--- config.mk ---
export PLATFORM = ihp-sg13g2
export DESIGN_NAME = bus_register_bank
export DESIGN_NICKNAME = d
export VERILOG_FILES = /design/src/rtl/bus_bank_pkg.sv /design/src/rtl/bus_source_mux.sv /design/src/rtl/bus_register_bank.sv
export SDC_FILE = /design/constraint.sdc
export NUM_CORES = 1
export LEC_CHECK = 0
export BUFFER_PORTS_ARGS = -buffer_cell sg13g2_buf_2
export CAP_MARGIN = 10
export CORE_ASPECT_RATIO = 1.4
export CORE_MARGIN = 25
export CORE_UTILIZATION = 51
export DETAILED_ROUTE_END_ITERATION = 10
export GPL_ROUTABILITY_DRIVEN = 1
export PLACE_DENSITY = 0.79
export SLEW_MARGIN = 20
export SYNTH_ARGS = -nofsm -noshare
export SYNTH_HDL_FRONTEND = slang
export SYNTH_SLANG_ARGS = --single-unit
export TNS_END_PERCENT = 100
--- constraint.sdc ---
create_clock -name clk -period 1.7 [get_ports clk]
set_clock_uncertainty 0.05 [all_clocks]
set_input_delay 0.255 -clock clk [delete_from_list [all_inputs] [get_ports clk]]
set_output_delay 0.255 -clock clk [all_outputs]
set_load 0.02 [all_outputs]
--- src/rtl/bus_bank_pkg.sv ---
// Shared constants and helpers for the bus register bank: default sizing,
// pattern source reset value, pattern-source index rule and driver popcount.
package bus_bank_pkg;

  localparam int          DEF_WIDTH        = 16;
  localparam int          DEF_NUM_REGS     = 10;
  localparam int          DEF_CNT_W        = 8;
  localparam logic [15:0] DEF_PATTERN_INIT = 16'h5500;
  // Up to 32 registers plus the pattern source.
  localparam int          MAX_DRV          = 33;

  // The pattern source always sits one past the last register index.
  function automatic int src_ext(input int num_regs);
    return num_regs;
  endfunction

  function automatic logic [5:0] popcount(input logic [MAX_DRV-1:0] v);
    logic [5:0] n;
    n = '0;
    for (int i = 0; i < MAX_DRV; i++) n = n + {5'b0, v[i]};
    return n;
  endfunction

endpackage

--- src/rtl/bus_source_mux.sv ---
// Checked one-hot bus source mux: selects the sole active driver, otherwise
// drives zero and reports whether the bus is idle or contended.
module bus_source_mux
  import bus_bank_pkg::*;
#(
  parameter  int WIDTH    = DEF_WIDTH,
  parameter  int NUM_REGS = DEF_NUM_REGS,
  localparam int SRC_W    = $clog2(NUM_REGS + 1)
) (
  input  logic [NUM_REGS:0]               drv,
  input  logic [NUM_REGS-1:0][WIDTH-1:0]  regs,
  input  logic [WIDTH-1:0]                pattern,
  output logic [WIDTH-1:0]                bus_out,
  output logic                            bus_valid,
  output logic [SRC_W-1:0]                src,
  output logic                            multi
);

  logic [5:0]       n;
  logic [WIDTH-1:0] sel;

  // OR of masked sources; only trusted when exactly one driver is active.
  always_comb begin
    n   = popcount(MAX_DRV'(drv));
    sel = drv[NUM_REGS] ? pattern : '0;
    src = drv[NUM_REGS] ? SRC_W'(src_ext(NUM_REGS)) : '0;
    for (int i = 0; i < NUM_REGS; i++) begin
      if (drv[i]) begin
        sel = sel | regs[i];
        src = SRC_W'(i);
      end
    end
    bus_valid = (n == 6'd1);
    multi     = (n > 6'd1);
    bus_out   = bus_valid ? sel : '0;
  end

endmodule

--- src/rtl/bus_register_bank.sv ---
// Register bank on a shared internal bus with pattern source, contention flag
// and transfer counter. Define BUS_REGISTER_BANK_SNOOP_EN for last_bus/last_src.
module bus_register_bank
  import bus_bank_pkg::*;
#(
  parameter  int               WIDTH        = DEF_WIDTH,
  parameter  int               NUM_REGS     = DEF_NUM_REGS,
  parameter  logic [WIDTH-1:0] PATTERN_INIT = WIDTH'(DEF_PATTERN_INIT),
  parameter  int               CNT_W        = DEF_CNT_W,
  localparam int               SRC_W        = $clog2(NUM_REGS + 1)
) (
  input  logic                      clk,
  input  logic                      reset,
  input  logic                      step,
  input  logic                      ext_drive,
  input  logic [NUM_REGS-1:0]       enable,
  input  logic [NUM_REGS-1:0]       latch,
  output logic [WIDTH-1:0]          bus_out,
  output logic [NUM_REGS*WIDTH-1:0] reg_out,
  output logic                      bus_valid,
  output logic                      contention,
  output logic [CNT_W-1:0]          xfer_count
`ifdef BUS_REGISTER_BANK_SNOOP_EN
  ,
  output logic [WIDTH-1:0]          last_bus,
  output logic [SRC_W-1:0]          last_src
`endif
);

  logic [NUM_REGS-1:0][WIDTH-1:0] regs;
  logic [WIDTH-1:0]               pattern;
  logic [SRC_W-1:0]               src;
  logic                           multi;
  logic                           xfer;
  logic                           pat_sel;

  bus_source_mux #(.WIDTH(WIDTH), .NUM_REGS(NUM_REGS)) u_mux (
    .drv       ({ext_drive, enable}),
    .regs      (regs),
    .pattern   (pattern),
    .bus_out   (bus_out),
    .bus_valid (bus_valid),
    .src       (src),
    .multi     (multi)
  );

  assign xfer    = step & bus_valid & (|latch);
  assign pat_sel = bus_valid & (src == SRC_W'(src_ext(NUM_REGS)));
  assign reg_out = regs;

  always_ff @(posedge clk) begin
    if (!reset) begin
      regs       <= '0;
      pattern    <= PATTERN_INIT;
      contention <= 1'b0;
      xfer_count <= '0;
    end else if (step) begin
      // Broadcast capture; a self-transfer simply reloads the same value.
      for (int i = 0; i < NUM_REGS; i++)
        if (latch[i] && bus_valid) regs[i] <= bus_out;
      if (pat_sel) pattern <= pattern + WIDTH'(1);
      if (multi) contention <= 1'b1;
      if (xfer && xfer_count != '1) xfer_count <= xfer_count + CNT_W'(1);
    end
  end

`ifdef BUS_REGISTER_BANK_SNOOP_EN
  always_ff @(posedge clk) begin
    if (!reset) begin
      last_bus <= '0;
      last_src <= '0;
    end else if (xfer) begin
      last_bus <= bus_out;
      last_src <= src;
    end
  end
`endif

endmodule

* After elaboration in Yosys (flattened, before gate mapping)
Cells that the tools add are included.
** Storage, ports and cells
- Bits in registers :: 185
- Input bits :: 24
- Output and inout port bits :: 186
- Logic and storage cells :: 90
** Cells by class
- Add/subtract/negate cells :: 12
- Order comparisons :: 1
- Eq/ne operators :: 3
- Muxes and demuxes :: 23
- Bitwise logic cells :: 13
- Reduce and logical (&&, ||, !) cells :: 25
** Operators by type and width (count)
- $mux W16 :: 12
- $or A16 B16 Y16 :: 10
- $add A6 B1 Y6 :: 9
- $mux W4 :: 11
- $reduce_and A2 Y1 :: 13
- $add A16 B1 Y16 const B :: 1
- $logic_and A1 B1 Y1 :: 11
- $reduce_or A10 Y1 :: 1
- $add A8 B1 Y8 const B :: 1
- $ne A8 B8 Y1 const B :: 1
- $eq A6 B1 Y1 const B :: 1
- $gt A6 B1 Y1 const B :: 1
- $eq A4 B4 Y1 const B :: 1
- $and A1 B1 Y1 :: 3
- $add A1 B1 Y2 :: 1

* Depth between registers and ports, before layout
Gate-level depths: netlist of the first run.
- Word-level depth :: 22
- Gate-level depth with buffers :: 13
- Mapped depth without buffers :: 8

* By module
A second synthesis of the first run with hierarchy kept.
** Second synthesis, totals
- Cell total of the unflattened synthesis :: 1128
- Area, all modules :: 17549.5 um^2
** By module, submodules not included
- bus_register_bank :: times used 1, cells an instance 893, area each 15266.4 um^2, sequential area each 9062.9 um^2
- bus_source_mux :: times used 1, cells an instance 235, area each 2283.1 um^2, sequential area each 0.0 um^2

* Least setup slack after synthesis of the first run
Ideal clock, no wire load.
- Path kind :: input port to output port
- From :: in enable[7]
- To :: out bus_out[0]
- Arrival time :: 1.656 ns
- Data required time :: 1.395 ns
- Setup slack :: -0.261 ns
- Stages :: 12
- Path buffers :: 5
- Cell sequence :: buf_2 or2_1 buf_1 a22oi_1 o21ai_1 buf_2 nor4_1 or4_1 buf_4 nor2_2 buf_2 nor2_1
** On the way
- Longest elaborated chain between the ends :: 6
- Elaborated cells on any way between the ends :: 11
- Classes of those cells :: add/sub: 4; eq/ne: 1; mux: 4; bitwise: 2
** RTL lines
- from (decl) :: RTL line bus_register_bank.sv:16 : input logic [NUM_REGS-1:0] enable,
- $add A6 B1 Y6 or $mux W16 (tied branches) :: RTL line bus_bank_pkg.sv:20, bus_source_mux.sv:28
- $add A6 B1 Y6 or $or A16 B16 Y16 (tied branches) :: RTL line bus_bank_pkg.sv:20, bus_source_mux.sv:29
- $add A6 B1 Y6 or $mux W16 (tied branches) :: RTL line bus_bank_pkg.sv:20, bus_source_mux.sv:28
- $add A6 B1 Y6 or $or A16 B16 Y16 (tied branches) :: RTL line bus_bank_pkg.sv:20, bus_source_mux.sv:29
- $eq A6 B1 Y1 or $mux W16 (tied branches) :: RTL line bus_source_mux.sv:33, bus_source_mux.sv:28
- $mux W16 * :: RTL line bus_source_mux.sv:35 : bus_out = bus_valid ? sel : '0;
- to (decl) :: RTL line bus_register_bank.sv:18 : output logic [WIDTH-1:0] bus_out,
Mark *: on every way between the ends. The rest lies on a longest branch, timed or not.

* Final worst setup path of the first run
- From :: in enable[8]
- To :: out bus_valid
** On the way
- Longest elaborated chain between the ends :: 4
** RTL lines
- $add A6 B1 Y6 (3 in series) :: RTL line bus_bank_pkg.sv:20 : for (int i = 0; i < MAX_DRV; i++) n = n + {5'b0, v[i]};
- $eq A6 B1 Y1 :: RTL line bus_source_mux.sv:33 : bus_valid = (n == 6'd1);
- to (decl) :: RTL line bus_register_bank.sv:20 : output logic bus_valid,
Every way passes these cells.

==> flow_summary.html, run 1 <==
<table>
<tr><th>Metric</th><th>Value</th></tr>
<tr><th colspan="2">Status</th></tr>
<tr><td>Result of the run</td><td>finished with violations</td></tr>
<tr><td>Failing checks</td><td>max-fanout violations, negative setup slack</td></tr>
<tr><th colspan="2">Synthesis</th></tr>
<tr><td>Number of instances in the synthesized netlist</td><td>949</td></tr>
<tr><td>Leading cell types by count after synthesis</td><td>sg13g2_dfrbpq_1 (185), sg13g2_and2_1 (180), sg13g2_mux2_1 (167)</td></tr>
<tr><td>Cell accounting for the most synthesized area</td><td>sg13g2_dfrbpq_1</td></tr>
<tr><td>Number of distinct library cells after synthesis</td><td>35</td></tr>
<tr><td>Largest cells by area after synthesis</td><td>sg13g2_dfrbpq_1 (50%), sg13g2_mux2_1 (17%), sg13g2_and2_1 (9.0%), sg13g2_a22oi_1 (4.9%), sg13g2_nor2_1 (2.8%)</td></tr>
<tr><td>FF+latch count, synth</td><td>185</td></tr>
<tr><td>Top-count cell post-synth</td><td>sg13g2_dfrbpq_1</td></tr>
<tr><td>Synthesized area divided by synthesized cell count</td><td>roughly 19 um2</td></tr>
<tr><td>Mapped cell area</td><td>between 0.015 and 0.02 mm2</td></tr>
<tr><td>Share of synthesized area occupied by flip-flops and latches</td><td>roughly 50%</td></tr>
<tr><td>Fraction of synthesized cell area taken by the top area cell type</td><td>50.06%</td></tr>
<tr><td>Number of synthesis warnings</td><td>1</td></tr>
<tr><td>Post-synthesis share of cell area spent on xor and xnor gates</td><td>under 10%</td></tr>
<tr><td>Dominant combinational cell family by area after synthesis</td><td>simple AND/OR/NAND/NOR gates</td></tr>
<tr><td>Compound-cell area share of the yosys netlist</td><td>6.497%</td></tr>
<tr><td>Simple-gate share of the synthesized area</td><td>between 15 and 20%</td></tr>
<tr><td>Predominant post-synthesis flop cell</td><td>sg13g2_dfrbpq_1</td></tr>
<tr><td>Portion of netlist area occupied by mux cells</td><td>16.74%</td></tr>
<tr><th colspan="2">Floorplanning</th></tr>
<tr><td>Count of standard-cell rows</td><td>58</td></tr>
<tr><td>Full die area</td><td>0.05711 mm2</td></tr>
<tr><td>Total number of tap cells</td><td>0</td></tr>
<tr><td>Initial core utilization</td><td>52.14%</td></tr>
<tr><td>CORE AREA</td><td>0.03473 mm2</td></tr>
<tr><td>Overall die height</td><td>273.0 um</td></tr>
<tr><td>Number of placed I/O pins</td><td>210</td></tr>
<tr><td>Die boundary width</td><td>209.3 um</td></tr>
<tr><th colspan="2">CTS</th></tr>
<tr><td>Maximum buffer depth of the clock tree</td><td>3</td></tr>
<tr><td>Max H-tree Level</td><td>5</td></tr>
<tr><td>Clock transition at path regs</td><td>0.03 ns</td></tr>
<tr><td>CTS hold repair buffers</td><td>0</td></tr>
<tr><td>TritonCTS clock tree</td><td>built</td></tr>
<tr><td>Number of clock buffers inserted by TritonCTS</td><td>49</td></tr>
<tr><td>CTS Root Buffer Type</td><td>sg13g2_buf_8</td></tr>
<tr><td>Insertion delay of the later-clocked pin in the worst-skew pair</td><td>approximately 0.38 ns</td></tr>
<tr><td>Sink Count</td><td>185</td></tr>
<tr><th colspan="2">Route</th></tr>
<tr><td>Detail-routed net length per standard cell</td><td>31.92 um</td></tr>
<tr><td>Overall routed net length</td><td>between 40000 and 50000 um</td></tr>
<tr><td>Post-detailed-route via-to-cell ratio</td><td>5.839</td></tr>
<tr><td>1st-pass router iterations</td><td>5</td></tr>
<tr><td>Antenna viol nets, final</td><td>0</td></tr>
<tr><td>Total via count in the routed design</td><td>between 8000 and 9000</td></tr>
<tr><td>Number of DRC violations after detailed routing</td><td>0</td></tr>
<tr><td>Detailed router's first-iteration violation count</td><td>between 700 and 800</td></tr>
<tr><th colspan="2">Global route</th></tr>
<tr><td>First-pass GRT wire length</td><td>68580 um</td></tr>
<tr><td>Global-route Metal3 utilization</td><td>16.37%</td></tr>
<tr><td>Global-route track usage on Metal2</td><td>28.08%</td></tr>
<tr><td>Maximum number of pins on one net before global-route repair</td><td>17</td></tr>
<tr><td>Gr ovfl total</td><td>0</td></tr>
<tr><td>Global Route Metal4 Usage</td><td>less than 1%</td></tr>
<tr><td>Global routing usage summed across all routing layers</td><td>10.82%</td></tr>
<tr><td>Antenna violations before repair</td><td>0</td></tr>
<tr><td>Vias in the first global route</td><td>about 8800</td></tr>
<tr><td>Most used routing layer</td><td>Metal2</td></tr>
<tr><th colspan="2">Layout</th></tr>
<tr><td># nets final</td><td>roughly 1500</td></tr>
<tr><td>Register area</td><td>0.009063 mm2</td></tr>
<tr><td>Utilization after layout</td><td>70.60%</td></tr>
<tr><td>Fraction of layout cells with a size suffix above 1</td><td>23.69%</td></tr>
<tr><td>Antenna diode count</td><td>0</td></tr>
<tr><td>Finished layout cell area</td><td>0.02452 mm2</td></tr>
<tr><td>Post-route non-filler standard cell count</td><td>1507</td></tr>
<tr><td>Filler instances</td><td>1538</td></tr>
<tr><td>Area added between synthesis and finish</td><td>35.39%</td></tr>
<tr><td>Multi-input gate area</td><td>0.007842 mm2</td></tr>
<tr><th colspan="2">Timing</th></tr>
<tr><td>Final critical path time including I/O delays and setup</td><td>1.946 ns</td></tr>
<tr><td>Pins over their fanout limit</td><td>1</td></tr>
<tr><td>Worst slew pin tran</td><td>about 0.28 ns</td></tr>
<tr><td>Number of slew-limit violations in the final report</td><td>0</td></tr>
<tr><td>Portion of the clock cycle consumed by the worst path in the final layout</td><td>114.4%</td></tr>
<tr><td>Post-route worst setup slack</td><td>-0.2456 ns</td></tr>
<tr><td>Fmax</td><td>514.0 MHz</td></tr>
<tr><td>Final-report hold violation count</td><td>0</td></tr>
<tr><td>Tightest slew margin relative to the limit</td><td>88.99%</td></tr>
<tr><td>Tightest hold margin</td><td>0.1966 ns</td></tr>
<tr><td>Final Setup Violations</td><td>21</td></tr>
<tr><td>RSZ-0062 raised after global routing</td><td>yes</td></tr>
<tr><th colspan="2">Critical path</th></tr>
<tr><td>Element type at the critical path start</td><td>primary input</td></tr>
<tr><td>WP data required</td><td>1.39 ns</td></tr>
<tr><td>Most numerous cell on the critical path</td><td>sg13g2_buf_8</td></tr>
<tr><td>Worst endpoint data arrival time</td><td>1.64 ns</td></tr>
<tr><td>Worst stage delay on the critical path</td><td>0.24 ns</td></tr>
<tr><td>Cells along the critical path</td><td>buf_16 &gt; buf_1 &gt; or2_1 &gt; a21oi_1 &gt; o21ai_1 &gt; buf_8 &gt; nor4_2 &gt; or4_1 &gt; nor2_2 &gt; buf_8 &gt; buf_1 &gt; buf_8 &gt; inv_2 &gt; buf_8</td></tr>
<tr><td>Maximum fanout along the worst path</td><td>5</td></tr>
<tr><td>Standard cell with the maximum stage delay on the critical path</td><td>sg13g2_or4_1</td></tr>
<tr><td>Setup Crit Path Kind</td><td>in -&gt; out</td></tr>
<tr><td>Sort of element at the end of the critical path</td><td>output port</td></tr>
<tr><th colspan="2">Place</th></tr>
<tr><td>Quantity of I/O buffers inserted on ports</td><td>209</td></tr>
<tr><td>Total instance count after detailed placement</td><td>1436</td></tr>
<tr><td>Estimated wirelength of the detail-placed design</td><td>38200 um</td></tr>
<tr><td>Routability cong.</td><td>0.5478</td></tr>
<tr><td>Total placed instance area</td><td>0.02234 mm2</td></tr>
<tr><th colspan="2">Pwr</th></tr>
<tr><td>Peak supply drop</td><td>0.01066 V</td></tr>
<tr><td>Overall power</td><td>10.51 mW</td></tr>
<tr><td>Power Dens Cells</td><td>428.6 mW/mm2</td></tr>
<tr><td>Leakage power of the design</td><td>approximately 840 nW</td></tr>
<tr><th colspan="2">Flow run</th></tr>
<tr><td>Count of max-cap constraint violations</td><td>0</td></tr>
<tr><th colspan="2">Hold path</th></tr>
<tr><td>Type of the most critical hold path</td><td>in -&gt; reg</td></tr>
</table>
final timing paths:
| kind | startpoint | endpoint | slack, ns | depth (start not counted) |
|---|---|---|---|---|
| max | enable[8] | bus_valid | -0.25 | 14 |
| min | latch[6] | reg_out[111] | 0.20 | 4 |
| max reg2reg | pattern[2] | pattern[15] | 0.23 | 6 |
| min reg2reg | contention | contention | 0.25 | 2 |
through the flow:
stage / TNS, ns / setup WS, ns
floorplan: -23.74 / -0.1782
global placement: -39.42 / -0.2701
detailed placement: -50.16 / -0.3301
CTS: -1.750 / -0.1240
global route: -4.035 / -0.2802
finish: -2.970 / -0.2456
kinds of logic after synthesis:
kind of cell    after synthesis
mux                         167
xor+xnor                     20
other cells                   1
flops                       185
simple gates                363
buf+inv                     102
compound gates              111
layer usage:
layer	routed length (um)	part of all wire, %	vias up
Metal1	-	-	4370
Metal2	24720	51	4087
Metal3	20500	43	341
Metal4	2888	6.0	2
Metal5	1	0.0021	-
cell usage in the layout, fill, tap and decap left out, types with 4 or more instances in the layout:
cell type | netlist | layout
sg13g2_tiehi | 1 | 185
sg13g2_buf_4 | 2 | 15
sg13g2_xor2_1 | 9 | 9
sg13g2_a21oi_1 | 11 | 11
sg13g2_a21o_1 | 4 | 4
sg13g2_nor2_1 | 70 | 53
sg13g2_xnor2_1 | 11 | 11
sg13g2_a22oi_1 | 81 | 81
sg13g2_buf_16 | 10 | 28
sg13g2_dfrbpq_1 | 185 | 185
sg13g2_buf_1 | 62 | 129
sg13g2_nand4_1 | 21 | 21
sg13g2_nor2_2 | 1 | 18
sg13g2_nand2_1 | 47 | 47
sg13g2_nand3_1 | 10 | 10
sg13g2_buf_2 | 7 | 208
sg13g2_inv_1 | 9 | 16
sg13g2_o21ai_1 | 13 | 13
sg13g2_nor4_1 | 12 | 7
sg13g2_and3_1 | 4 | 4
sg13g2_buf_8 | 11 | 79
sg13g2_mux2_1 | 167 | 167
sg13g2_and2_1 | 180 | 180
sg13g2_nor4_2 | 2 | 7
flip-flops by register name, summed over array words and instances, names as in the netlist:
register	cells
contention	1
reg_out	160
xfer_count	8
pattern	16
what timing repair did:
item | 4_1_cts | 5_1_grt
endpoints found under the hold margin | 0 | 0
pin swaps | 22 | 11
gates cloned | 0 | 0
gates resized for setup | 25 | 22
setup buffers | 13 | 6
endpoints found under the setup margin | 17 | 88
power by group:
| group | switching [mW] | internal (mW) |
|---|---|---|
| registers | 0.00283 | 5.89 |
| clock network | 1.36 | 2.80 |
| logic | 0.285 | 0.165 |
| total | 1.65 | 8.86 |
area by class of cell:
cell class	instances	share of cell area, %
clock inverters	7	0.1554
flip-flops and latches	185	36.97
clock buffers	49	6.135
multi-input cells	661	31.99
tie cells	185	5.477
inverters	10	0.2294
repair buffers	410	19.05
critical path: cells and delay by family:
family                 cells  cell delay, ns
buffers and inverters      8            0.67
AND/OR/NAND/NOR            4            0.48
AO/OA/AOI/OAI              2            0.23
No activity file was read; power rests on OpenSTA's default activity.
==> inputs of run 2 (changes only) <==
ABC_AREA = 1   (was not set)
CORE_UTILIZATION = 52   (was 51)
==> run 2 against run 1 <==
  * The flow still finishes with violations (max-fanout violations, negative setup slack)
  * Final area grew 14%
  * Combinational power grew 140%
  * Worst hold slack lost 0.10 ns
  * Synthesized cell count grew 50%
  * Die area grew 6.8%
  * Core utilization grew 2.6 points
  * Clock power grew 2%
  * Count of clock-buffer cells in the layout is the same
  * Fmax shrank 8.8%
  * Worst setup slack lost 0.19 ns
  * Sequential power grew 2%
  * First-iteration DRC count grew 56%
  * Critical endpoint is now contention
  * Largest cell class unchanged
==> flow_summary.html, run 2 <==
<table>
<tr><th>Metric</th><th>Value</th></tr>
<tr><th colspan="2">Place</th></tr>
<tr><td>Placement-stage worst setup slack</td><td>-0.7369 ns</td></tr>
<tr><td>Quantity of I/O buffers inserted on ports</td><td>209</td></tr>
<tr><td>Routability cong.</td><td>0.5558</td></tr>
<tr><td>Estimated wirelength of the detail-placed design</td><td>52260 um</td></tr>
<tr><th colspan="2">Synthesis</th></tr>
<tr><td>Share of synthesized area occupied by flip-flops and latches</td><td>45.18%</td></tr>
<tr><td>Mapped cell area</td><td>0.02006 mm2</td></tr>
<tr><td>Largest cells by area after synthesis</td><td>sg13g2_dfrbpq_1 (45%), sg13g2_nand2_1 (13%), sg13g2_nand3_1 (8.3%), sg13g2_a21oi_1 (6.6%), sg13g2_nor2_1 (6.3%)</td></tr>
<tr><td>Fraction of synthesized cell area taken by the top area cell type</td><td>between 40% and 50%</td></tr>
<tr><td>Number of distinct library cells after synthesis</td><td>34</td></tr>
<tr><td>FF+latch count, synth</td><td>185</td></tr>
<tr><td>Synthesized area divided by synthesized cell count</td><td>14.13 um2</td></tr>
<tr><td>Cell accounting for the most synthesized area</td><td>sg13g2_dfrbpq_1</td></tr>
<tr><td>Leading cell types by count after synthesis</td><td>sg13g2_nand2_1 (348), sg13g2_dfrbpq_1 (185), sg13g2_nand3_1 (184)</td></tr>
<tr><td>Predominant post-synthesis flop cell</td><td>sg13g2_dfrbpq_1</td></tr>
<tr><td>Number of instances in the synthesized netlist</td><td>1420</td></tr>
<tr><td>Top-count cell post-synth</td><td>sg13g2_nand2_1</td></tr>
<tr><td>Number of synthesis warnings</td><td>1</td></tr>
<tr><th colspan="2">Pwr</th></tr>
<tr><td>Peak supply drop</td><td>slightly above 0.008 V</td></tr>
<tr><td>Power Dens Cells</td><td>~410 mW/mm2</td></tr>
<tr><td>Part of the power in registers</td><td>between 50 and 60%</td></tr>
<tr><td>Internal Dissipation</td><td>9.168 mW</td></tr>
<tr><td>Leakage power of the design</td><td>between 800 and 900 nW</td></tr>
<tr><td>Overall power</td><td>11.30 mW</td></tr>
<tr><td>Power spent charging and discharging nets</td><td>between 2 and 2.5 mW</td></tr>
<tr><td>Comb power frac</td><td>9.4%</td></tr>
<tr><td>Switching portion of total power</td><td>18.89%</td></tr>
<tr><td>Proportion of power drawn by the clock network</td><td>37.5%</td></tr>
<tr><th colspan="2">Critical path</th></tr>
<tr><td>Reg-to-reg startpoint</td><td>xfer_count[1]</td></tr>
<tr><td>WP data required</td><td>roughly 1.9 ns</td></tr>
<tr><td>Sort of element at the end of the critical path</td><td>register</td></tr>
<tr><td>Launch point of the worst path</td><td>enable[1]</td></tr>
<tr><td>Worst endpoint data arrival time</td><td>around 2.4 ns</td></tr>
<tr><td>Setup Crit Path Kind</td><td>in -&gt; reg</td></tr>
<tr><td>Maximum fanout along the worst path</td><td>3</td></tr>
<tr><td>Element type at the critical path start</td><td>primary input</td></tr>
<tr><th colspan="2">CTS</th></tr>
<tr><td>Maximum buffer depth of the clock tree</td><td>3</td></tr>
<tr><td>Insertion delay of the later-clocked pin in the worst-skew pair</td><td>slightly below 0.4 ns</td></tr>
<tr><td>CTS Root Buffer Type</td><td>sg13g2_buf_8</td></tr>
<tr><td>CTS hold repair buffers</td><td>0</td></tr>
<tr><td>Number of clock buffers inserted by TritonCTS</td><td>between 40 and 50</td></tr>
<tr><td>Max H-tree Level</td><td>5</td></tr>
<tr><td>Sink Count</td><td>185</td></tr>
<tr><td>Clock transition at path regs</td><td>0.03 ns</td></tr>
<tr><td>TritonCTS clock tree</td><td>built</td></tr>
<tr><th colspan="2">Global route</th></tr>
<tr><td>First-pass GRT wire length</td><td>between 90000 and 100000 um</td></tr>
<tr><td>Maximum number of pins on one net before global-route repair</td><td>17</td></tr>
<tr><td>Vias in the first global route</td><td>11800</td></tr>
<tr><td>Global routing usage summed across all routing layers</td><td>14.23%</td></tr>
<tr><td>Antenna violations before repair</td><td>0</td></tr>
<tr><td>Gr ovfl total</td><td>0</td></tr>
<tr><th colspan="2">Timing</th></tr>
<tr><td>Fmax</td><td>468.8 MHz</td></tr>
<tr><td>Final-report hold violation count</td><td>0</td></tr>
<tr><td>Portion of the clock cycle consumed by the worst path in the final layout</td><td>125.5%</td></tr>
<tr><td>Final critical path time including I/O delays and setup</td><td>2.133 ns</td></tr>
<tr><td>Tightest slew margin relative to the limit</td><td>between 80% and 90%</td></tr>
<tr><td>Pins over their fanout limit</td><td>1</td></tr>
<tr><td>Post-route worst setup slack</td><td>-0.4329 ns</td></tr>
<tr><td>RSZ-0062 raised after global routing</td><td>yes</td></tr>
<tr><td>Final Setup Violations</td><td>approximately 190</td></tr>
<tr><td>Worst slew pin tran</td><td>between 0.3 and 0.4 ns</td></tr>
<tr><td>Number of slew-limit violations in the final report</td><td>0</td></tr>
<tr><th colspan="2">Layout</th></tr>
<tr><td># nets final</td><td>2060</td></tr>
<tr><td>Commonest cells after routing, fill and taps aside</td><td>sg13g2_nand2_1 (340), sg13g2_buf_2 (227), sg13g2_buf_1 (187)</td></tr>
<tr><td>Register area</td><td>0.009063 mm2</td></tr>
<tr><td>Fraction of layout cells with a size suffix above 1</td><td>between 20% and 30%</td></tr>
<tr><td>Filler instances</td><td>about 1600</td></tr>
<tr><td>Max reg flops</td><td>160</td></tr>
<tr><td>Antenna diode count</td><td>0</td></tr>
<tr><td>Area added between synthesis and finish</td><td>38.96%</td></tr>
<tr><td>Multi-input gate area</td><td>approximately 0.0089 mm2</td></tr>
<tr><td>Most common cell after layout, fill and taps aside</td><td>sg13g2_nand2_1</td></tr>
<tr><th colspan="2">Route</th></tr>
<tr><td>Detail-routed net length per standard cell</td><td>33.11 um</td></tr>
<tr><td>Post-detailed-route via-to-cell ratio</td><td>6.255</td></tr>
<tr><td>Antenna viol nets, final</td><td>0</td></tr>
<tr><td>Overall routed net length</td><td>67580 um</td></tr>
<tr><td>Number of DRC violations after detailed routing</td><td>0</td></tr>
<tr><td>Total via count in the routed design</td><td>12767</td></tr>
<tr><td>1st-pass router iterations</td><td>4</td></tr>
<tr><td>Detailed router's first-iteration violation count</td><td>approximately 1100</td></tr>
<tr><th colspan="2">Floorplanning</th></tr>
<tr><td>Number of placed I/O pins</td><td>210</td></tr>
<tr><td>Overall die height</td><td>282.4 um</td></tr>
<tr><td>Initial core utilization</td><td>52.69%</td></tr>
<tr><td>Full die area</td><td>0.06100 mm2</td></tr>
<tr><td>Count of standard-cell rows</td><td>61</td></tr>
<tr><td>CORE AREA</td><td>0.03807 mm2</td></tr>
<tr><td>Die boundary width</td><td>216.0 um</td></tr>
<tr><td>Total number of tap cells</td><td>0</td></tr>
<tr><th colspan="2">Hold path</th></tr>
<tr><td>Type of the most critical hold path</td><td>in -&gt; reg</td></tr>
<tr><td>Startpoint of the most critical hold path</td><td>latch[2]</td></tr>
<tr><th colspan="2">Flow run</th></tr>
<tr><td>Count of max-cap constraint violations</td><td>0</td></tr>
<tr><th colspan="2">Status</th></tr>
<tr><td>Failing checks</td><td>max-fanout violations, negative setup slack</td></tr>
<tr><td>Result of the run</td><td>finished with violations</td></tr>
</table>
run 2: worst max-delay path, cell delays in order:
cell and delay (ns):
sg13g2_buf_16 0.06, sg13g2_inv_8 0.02, sg13g2_nand2_2 0.04, sg13g2_nand3_1 0.15, sg13g2_nand3_1 0.11, sg13g2_nand3_1 0.14
sg13g2_nand3_1 0.10, sg13g2_nand2_2 0.08, sg13g2_nand2_2 0.04, sg13g2_nand3_1 0.17, sg13g2_and2_2 0.15, sg13g2_nand2_2 0.05
sg13g2_buf_1 0.09, sg13g2_buf_1 0.08, sg13g2_buf_1 0.08, sg13g2_buf_1 0.07, sg13g2_buf_1 0.08, sg13g2_buf_1 0.08
sg13g2_buf_1 0.07, sg13g2_buf_1 0.06, sg13g2_buf_1 0.06, sg13g2_buf_1 0.07, sg13g2_buf_2 0.09, sg13g2_a21oi_1 0.06
sg13g2_nor2_1 0.06
run 2: final timing paths:
| check | endpoint | slack, ns | cells after the start |
|---|---|---|---|
| setup reg to reg | xfer_count[3] | 0.07 | 13 |
| hold / removal | reg_out[47] | 0.1 | 3 |
| setup / recovery | contention | -0.43 | 25 |
| hold reg to reg | contention | 0.24 | 2 |
run 2: routing by layer:
metal	global-route usage, %	vias up	routed length (um)
Metal5	0	-	121
Metal4	4.283	21	10370
Metal3	20.36	1035	27490
Metal2	34.32	5839	29590
Metal1	-	5872	-
run 2: area by class of cell:
cell class	instances	area share (%)
tie cells	185	4.816
inverters	70	1.549
repair buffers	515	23.55
flip-flops and latches	185	32.51
clock inverters	7	0.1367
clock buffers	49	5.395
multi-input cells	1030	32.05
run 2: cells by family after synthesis:
group	count (synthesis)	synth area share [%]
simple gates	838	34.01
buf+inv	204	11.70
compound gates	187	8.718
flops	185	45.18
xor+xnor	5	0.3618
other cells	1	0.03618
run 2: what timing repair did:
item                                    4_1_cts  5_1_grt
pin swaps                                    39       19
endpoints found under the setup margin      150      188
cloned                                        0        0
resized for setup                           171       27
setup buffers                                24        9
run 2: per-stage QoR:
stage	TNS (ns)	hold slack, ns	utilization [%]	instance area [um2]	instances
after floorplan	-16.02	0.2446	-	21820	1604
after global placement	-59.68	0.2268	63.35	24120	1954
after detailed placement	-79.20	0.2319	63.39	24140	1956
after CTS	-13.42	0.05603	72.47	27590	2036
after global routing	-58.50	0.06583	73.22	27880	2041
final	-44.94	0.09516	73.22	27880	2041
run 2: power by group through the flow:
| stage | Clock (mW) | Sequential, mW | Combinational, mW |
|---|---|---|---|
| 2_1_floorplan | 0 | 6.06 | 0.520 |
| 5_1_grt | 4.42 | 6.00 | 1.13 |
| 3_5_place_dp | 0 | 6.05 | 0.873 |
| 6_report | 4.24 | 6.00 | 1.06 |
| 3_3_place_gp | 0 | 6.05 | 0.856 |
| 4_1_cts | 4.22 | 6.00 | 0.993 |
